## src/rtl/instruction_fetcher.sv

```systemverilog
// instruction_fetcher: PC tracking, one-outstanding word fetch and an instruction queue feeding the decoder.
// Optional IF_JAL_PREDICT_EN: steer fetch to the target of JAL words using their J-immediate.
module instruction_fetcher #(
  parameter int          QUEUE_DEPTH_LOG = 3,
  parameter logic [31:0] RESET_PC        = 32'h0
) (
  input  logic        clk,
  input  logic        rst,
  input  logic        rdy,
  output logic        mem_req,
  output logic [31:0] mem_addr,
  input  logic        mem_valid,
  input  logic [31:0] mem_inst,
  input  logic        flush,
  input  logic [31:0] flush_pc,
  output logic        inst_valid,
  output logic [31:0] inst_out,
  output logic [31:0] inst_pc,
  input  logic        inst_ready,
  output logic [1:0]  dbg_state
);
  // Handshakes: the decoder side pops when inst_valid && inst_ready on a cycle
  // with rdy=1 and no flush; the memory side holds mem_req/mem_addr as a level
  // until the single mem_valid strobe answers it.

  localparam int DEPTH = 1 << QUEUE_DEPTH_LOG;
  localparam int FW    = QUEUE_DEPTH_LOG + 2;

  typedef enum logic [1:0] {
    S_IDLE = 2'd0,
    S_WAIT = 2'd1,
    S_DROP = 2'd2
  } state_t;

  state_t                     state;
  state_t                     state_next;
  logic [31:0]                pc;
  logic [31:0]                next_pc;
  logic [31:0]                q_inst [DEPTH];
  logic [31:0]                q_pc   [DEPTH];
  logic [QUEUE_DEPTH_LOG-1:0] head;
  logic [QUEUE_DEPTH_LOG-1:0] tail;
  logic [QUEUE_DEPTH_LOG:0]   count;
  logic                       push;
  logic                       pop;
  logic                       space;
  logic [FW-1:0]              fill_next;
  logic                       req_next;
  logic [31:0]                addr_next;

  assign inst_valid = (count != '0);
  assign inst_out   = q_inst[head];
  assign inst_pc    = q_pc[head];
  assign dbg_state  = state;

  assign push      = rdy && !flush && (state == S_WAIT) && mem_valid;
  assign pop       = rdy && !flush && inst_valid && inst_ready;
  assign fill_next = {1'b0, count} + FW'(push) - FW'(pop);
  assign space     = fill_next < FW'(DEPTH);

`ifdef IF_JAL_PREDICT_EN
  logic [31:0] j_imm;
  assign j_imm   = {{12{mem_inst[31]}}, mem_inst[19:12], mem_inst[20], mem_inst[30:21], 1'b0};
  assign next_pc = (mem_inst[6:0] == 7'b1101111) ? pc + j_imm : pc + 32'd4;
`else
  assign next_pc = pc + 32'd4;
`endif

  always_ff @(posedge clk) begin
    if (rst) begin
      state <= S_IDLE;
    end else if (rdy) begin
      state <= state_next;
    end
  end

  // A flush never cancels a request already on the bus: it is drained in DROP.
  always_comb begin
    state_next = state;
    if (flush) begin
      case (state)
        S_WAIT:  state_next = mem_valid ? S_IDLE : S_DROP;
        S_DROP:  state_next = mem_valid ? S_IDLE : S_DROP;
        default: state_next = S_IDLE;
      endcase
    end else begin
      case (state)
        S_IDLE:  if (space) state_next = S_WAIT;
        S_WAIT:  if (mem_valid && !space) state_next = S_IDLE;
        S_DROP:  if (mem_valid) state_next = S_IDLE;
        default: state_next = S_IDLE;
      endcase
    end
  end

  always_comb begin
    req_next  = mem_req;
    addr_next = mem_addr;
    if (state_next == S_IDLE) begin
      req_next = 1'b0;
    end else if (!flush && state == S_IDLE) begin
      req_next  = 1'b1;
      addr_next = pc;
    end else if (!flush && state == S_WAIT && mem_valid) begin
      req_next  = 1'b1;
      addr_next = next_pc;
    end
  end

  always_ff @(posedge clk) begin
    if (rst) begin
      pc       <= RESET_PC;
      mem_req  <= 1'b0;
      mem_addr <= RESET_PC;
      head     <= '0;
      tail     <= '0;
      count    <= '0;
    end else if (rdy) begin
      mem_req  <= req_next;
      mem_addr <= addr_next;
      if (flush) begin
        pc    <= flush_pc;
        head  <= '0;
        tail  <= '0;
        count <= '0;
      end else begin
        if (push) pc <= next_pc;
        if (push) tail <= tail + 1'b1;
        if (pop)  head <= head + 1'b1;
        count <= fill_next[QUEUE_DEPTH_LOG:0];
      end
    end
  end

  always_ff @(posedge clk) begin
    if (push) begin
      q_inst[tail] <= mem_inst;
      q_pc[tail]   <= pc;
    end
  end

endmodule

```

## config.mk

```make
export PLATFORM = asap7
export DESIGN_NAME = instruction_fetcher
export DESIGN_NICKNAME = d
export VERILOG_FILES = /design/src/rtl/instruction_fetcher.sv
export SDC_FILE = /design/constraint.sdc
export NUM_CORES = 1
export LEC_CHECK = 0
export BUFFER_PORTS_ARGS = -buffer_cell BUFx2_ASAP7_75t_R
export CORE_MARGIN = 2
export CORE_UTILIZATION = 50
export CORNER = WC
export DETAILED_ROUTE_END_ITERATION = 8
export HOLD_SLACK_MARGIN = 12.0
export PLACE_DENSITY = 0.76
export SKIP_CTS_REPAIR_TIMING = 1
export SLEW_MARGIN = 40
export SYNTH_ARGS = -nofsm -noshare
export SYNTH_HDL_FRONTEND = slang
export SYNTH_SLANG_ARGS = --single-unit
```

## constraint.sdc

```tcl
# times in ps, capacitances in fF
create_clock -name clk -period 630 [get_ports clk]
set_input_delay 157.5 -clock clk [delete_from_list [all_inputs] [get_ports clk]]
set_output_delay 157.5 -clock clk [all_outputs]
set_load 10 [all_outputs]
```

==> results of run 1 <==
==> cell type report <==
| cell class | instances | area [um2] |
|---|---|---|
| Fill cell | 4054 | 356 |
| Multi-Input combinational cell | 2097 | 206 |
| Sequential cell | 592 | 173 |
| Timing Repair Buffer | 379 | 42.7 |
| Clock buffer | 51 | 13.1 |
| Inverter | 262 | 12.0 |
| Tap cell | 263 | 7.67 |
| Clock inverter | 12 | 1.66 |
==> registers in the layout (all words and copies together), names as in the netlist, named ones only <==
signal and count:
dbg_state 2, mem_req 1, count 4, tail 3
head 3, q_pc 256, q_inst 256, mem_addr 32
pc 32
==> power by group through the flow <==
stage	sequential [W]	clock, W	combinational [W]
5_1_grt	0.000979	0.000693	0.000493
3_5_place_dp	0.00101	0	0.000435
2_1_floorplan	0.00100	0	0.000359
6_report	0.000977	0.000665	0.000476
3_3_place_gp	0.00101	0	0.000432
4_1_cts	0.000978	0.000668	0.000436
==> per-stage QoR <==
| step | util | hold slack, ps | area [um2] | TNS [ps] |
|---|---|---|---|---|
| floorplan | - | 74.4 | 413 | -360 |
| global placement | 0.528 | 76.4 | 429 | -304 |
| detailed placement | 0.529 | 77.1 | 430 | -360 |
| CTS | 0.548 | 62.7 | 444 | -8124 |
| global route | 0.561 | 61.7 | 455 | -5751 |
| finish | 0.561 | 69.9 | 455 | -4713 |
==> worst reg2reg max path, stage by stage, from the launching register on <==
cell	delay [ps]
DFFHQNx1	84
AND4x1	68
OR4x1	39
OR2x2	32
OA21x2	37
NOR2x1	23
FAx1	49
AO211x2	67
AND3x4	60
BUFx6f	41
BUFx2	35
OA211x2	38
==> cell families after synthesis <==
group                      after synthesis  share of synthesized area
DFF                                    592                      0.419
xor gates and xnor gates                22                    0.00856
adders and majority gates                1                   0.000495
AOI/OAI and AO/OA                     1064                      0.272
buffers and inverters                  570                     0.0831
and+or+nand+nor                       1010                      0.217
==> cell usage in the layout, fill, tap and decap left out, types with 8 or more instances in the layout <==
cell,synthesis,routed
AND3x1,15,14
BUFx16f,0,34
BUFx12f,0,23
AOI211x1,10,10
OR4x1,10,10
OR3x1,102,102
DFFHQNx1,592,587
OA211x2,231,231
NOR2x1,148,148
NAND2x1,468,468
BUFx10,0,8
XNOR2x2,18,18
AO21x1,268,268
BUFx6f,3,102
OR2x2,113,113
INVx1,261,255
BUFx4f,2,25
AND2x2,134,134
OA21x2,357,357
BUFx2,302,185
OAI21x1,81,81
BUFx3,1,39
AOI21x1,95,95
==> how the worst max path moves through the flow <==
stage / start / end / slack [ps] / depth (start not counted)
after floorplan: count[1]$_SDFFE_PP0P_ / mem_addr[5]$_SDFFE_PP0P_ / -18 / 13
after global placement: inst_ready / mem_addr[23]$_SDFFE_PP0P_ / -25 / 12
after detailed placement: inst_ready / mem_addr[13]$_SDFFE_PP0P_ / -26 / 12
after CTS: flip-flop / inst_out[10] / -140 / 6
after global routing: flip-flop / inst_pc[1] / -110 / 6
final: flip-flop / inst_pc[1] / -95 / 6
==> per-layer routing <==
layer  wire (um)  track usage  part of all wire
M7             0            0                 0
M6             5            0           0.00056
M5           148       0.0127             0.017
M4           988       0.0237              0.11
M3          4160        0.188              0.47
M2          3590        0.237              0.40
==> flow_summary.yaml, run 1 <==
logic_synthesis:
  synth_top_cell_area_share: 0.419
  synth_top_area_cell: "DFFHQNx1"
  synthDistinctLibCells: 38
  yosysMostFrequentCell: "DFFHQNx1"
  syn_area_per_cell_um2: 0.126
  syn_inst: 3259
  synth_area_leaders: "DFFHQNx1 42%, NAND2x1 9.9%, OA21x2 8.8%, OA211x2 6.5%, AO21x1 5.7%"
  synth_ff_type: "DFFHQNx1"
  synthArstFlopShare: 0
  yosys_warnings: 1
  synth_common_cells: "592 x DFFHQNx1, 468 x NAND2x1, 357 x OA21x2"
  syn-num-nets: 3330
  syn_area_um2: 412
  ys_ff_latch: 592
  synth_seq_area_share: 0.419
clock_tree:
  clk_path_buf_depth: 3
  cts_buffers: 35
  htreeDepth: 2
  clk_pin_slew_worst_paths_ps: 24
  cts_tree: "done"
  insertion_delay_ps: 137
  root_buffer: "BUFx8"
  cts.sinks: 592
power:
  switching_share: 0.282
  leakage_nw: 6740
  p_total_w: 0.00212
  combPwrFrac: 0.225
  power_density_nw_per_um2: 4650
  ir_worst_vdd_mv: 2.24
  power_frac_seq: 0.461
  p_clk_frac: 0.314
  switchingPower_w: 0.000598
  cellInternalPower_w: 0.00151
floorplanning:
  die_w_um: 32.7
  core_um2: 811
  dieArea_um2: 1070
  num_io_pins: 170
  start_util: 0.508
  rows: 105
  die_y_um: 32.7
worst_setup_path:
  reg2reg_setup_slack_ps: 33
  slowest_delay_ps: 113
  worst_path_max_delay_cell: "DFFHQNx3"
  crit_chain: "BUFx12f > BUFx16f > OA211x2 > OR3x1 > OA21x2 > BUFx6f"
  crit_fanout: 53
  critPathKind: "flip-flop to output pin"
  cp_num_buf_inv: 3
  cpLargestDelayFamily: "buffers and inverters"
  startpoint_type: "flip-flop"
  timing.rr.end: "mem_addr[5]$_SDFFE_PP0P_"
  endpoint_kind: "output pin"
  worstPathRequired_ps: 473
  reg2reg_depth: 11
  r2r-start: "count[0]$_SDFFE_PP0P_"
  arrival_ps: 567
grt:
  grt_pass1_wl_um: 13400
  grtUsageTotal: 0.0949
  grt_max_degree: 54
  first_global_vias: 24600
  grt.overflow.total: 0
sta:
  finalCriticalPeriod_ps: 725
  rsz0062_at_grt: "yes"
  tightest_slew_ps: 186
  hold_viol: 0
  fmaxAchievable_ghz: 1.38
  setup_viol: 64
  timing.final.ws_setup_ps: -94.9
  max_slew_margin: 0.420
  fin_skew_ps: 15.9
  drv_slew: 0
  fin_crit_sh: 1.15
drt:
  drt_pass1_iterations: 4
  via_per_inst: 7.72
  drt_iter0_drc: 718
  route.detailed.drc: 0
  num_vias: 28200
  wire_per_inst_um: 2.43
  totalWireLength_um: 8900
  drtAntennaViolNets: 0
cells_and_area:
  antenna_cells: 0
  drive_gt1_frac: 0.390
  syn_to_final_growth_pct: 10.5
  nets: 3438
  layoutNonFillerInstCount: 3656
placement:
  gp_congestion: 0.554
  port_buffers: 169
  dp_hpwl_um: 5910
  pre_cts_ws_ps: -26.1
  dp_cells: 3567
hold_path:
  hold_path_class: "input pin to flip-flop"
  hold_start: "flush_pc[13]"
  holdPathStages: 3
  hold_end: "pc[13]$_SDFFE_PP0P_"
outcome:
  status: "complete, but fails checks"
  violations: "setup timing"
job:
  maxCapViolCount: 0
Power figures use the tool's default switching activity.
==> run 2, diff against run 1 <==
BUFFER_PORTS_ARGS = unset   (was -buffer_cell BUFx2_ASAP7_75t_R)
CORE_ASPECT_RATIO = 0.5   (was unset)
DONT_BUFFER_PORTS = 1   (was unset)
PLACE_DENSITY = 0.74   (was 0.76)
==> run 2 against run 1 <==
Net effect: the flow still finishes with violations (setup timing); routed wire length increased by 3.4%; power fell by 7.0%; die area grew 1.3%; sequential cell count did not move; critical endpoint is now inst_pc[19]; largest cell class unchanged.
==> flow_summary.yaml, run 2 (synthesis results as in run 1) <==
outcome:
  status: "complete, but fails checks"
  violations: "setup timing"
hold_path:
  hold_path_class: "input pin to flip-flop"
sta:
  tightest_slew_ps: 212
  setup_tns_ps: -4812
  setup_viol: 64
  finalCriticalPeriod_ps: 718
  hold_viol: 0
  fmaxAchievable_ghz: 1.39
  max_slew_margin: 0.338
  fin_crit_sh: 1.14
  rsz0062_at_grt: "yes"
  timing.final.ws_setup_ps: -88.4
  fin_skew_ps: 19.0
  drv_slew: 0
  holdWs_ps: 20.2
worst_setup_path:
  timing.rr.end: "q_pc[1][0]$_DFFE_PP_"
  endpoint_kind: "output pin"
  arrival_ps: 561
  startpoint_type: "flip-flop"
  reg2reg_depth: 10
  critPathKind: "flip-flop to output pin"
  reg2reg_setup_slack_ps: 23
  r2r-start: "dbg_state[0]$_SDFFE_PP0P_"
  worstSetupEndpoint: "inst_pc[19]"
  crit_fanout: 8
  worstPathRequired_ps: 473
power:
  ir_worst_vdd_mv: 2.16
  power_density_nw_per_um2: 4490
  leakage_nw: 6530
drt:
  wire_per_inst_um: 2.69
  drt_iter0_drc: 652
  num_vias: 28000
  drtAntennaViolNets: 0
  route.detailed.drc: 0
  totalWireLength_um: 9210
  drt_pass1_iterations: 4
  via_per_inst: 8.16
placement:
  dp_cells: 3293
  pre_cts_ws_ps: 3.79
  port_buffers: 0
  dp_hpwl_um: 5930
  gp_congestion: 0.561
floorplanning:
  core_um2: 809
  dieArea_um2: 1080
  rows: 74
  die_y_um: 24.3
  start_util: 0.509
  num_io_pins: 170
  die_w_um: 44.6
grt:
  grtUsageTotal: 0.0923
  grt.overflow.total: 0
  grt_pass1_wl_um: 13200
  grt_max_degree: 65
  first_global_vias: 24000
clock_tree:
  cts.sinks: 592
  insertion_delay_ps: 149
  root_buffer: "BUFx8"
  cts_buffers: 29
  htreeDepth: 1
  clk_path_buf_depth: 3
  clk_pin_slew_worst_paths_ps: 29
  cts_tree: "done"
cells_and_area:
  nets: 3293
  layout_common_cells: "588 x DFFHQNx1, 467 x NAND2x1, 357 x OA21x2, 268 x AO21x1, 255 x INVx1"
  layoutNonFillerInstCount: 3427
  reg_top3: "q_inst x256, q_pc x256"
  layout_commonest_cell: "DFFHQNx1"
  fillCellCount: 4036
  antenna_cells: 0
  syn_to_final_growth_pct: 6.50
  final_util: 0.542
  drive_gt1_frac: 0.361
job:
  maxCapViolCount: 0
run 2: per-stage QoR:
step,cell area (um2),power (W)
after floorplan,413,0.00136
after global placement,411,0.00139
after CTS,423,0.00197
after detailed placement,411,0.00139
final,439,0.00197
after global routing,439,0.00201
run 2: how the worst min path moves through the flow:
| stage | start | endpoint | slack [ps] | cells after the start |
|---|---|---|---|---|
| after floorplan | q_pc[5][0]$_DFFE_PP_ | q_pc[5][0]$_DFFE_PP_ | 74 | 1 |
| after global placement | q_pc[5][21]$_DFFE_PP_ | q_pc[5][21]$_DFFE_PP_ | 76 | 1 |
| after detailed placement | q_pc[5][21]$_DFFE_PP_ | q_pc[5][21]$_DFFE_PP_ | 77 | 1 |
| after CTS | rst | mem_addr[24]$_SDFFE_PP0P_ | -4 | 1 |
| after global routing | rdy | count[1]$_SDFFE_PP0P_ | 12 | 2 |
| final | rdy | count[1]$_SDFFE_PP0P_ | 20 | 2 |
run 2: layer usage:
layer	up-vias	track usage	routed length, um
M3	1607	0.179	4240
M1	10700	-	-
M5	4	0.0157	258
M7	-	0	0
M2	15500	0.230	3640
M6	0	0	4
M4	202	0.0239	1060
run 2: critical path: stages (launching register included):
cell and delay, ps:
DFFHQNx3 130, BUFx6f 44, BUFx12f 33, BUFx16f 38, OA211x2 54, OR3x1 46, OA21x2 54
run 2: cell type report:
class	instances	area, um2	area share
well taps	186	5.42	0.0124
clock inverters	7	0.802	0.00183
repair buffers	239	30.8	0.0702
clock buffers	43	11.4	0.0261
inverters	262	12.0	0.0274
flip-flops and latches	592	173	0.393
multi-input cells	2098	206	0.469
run 2: where the power goes:
group          switching, W  internal, W  total (W)  leakage, nW
Sequential        0.0000320     0.000942   0.000976         1800
Combinational      0.000232     0.000157   0.000393         4480
Clock              0.000296     0.000304   0.000600          254
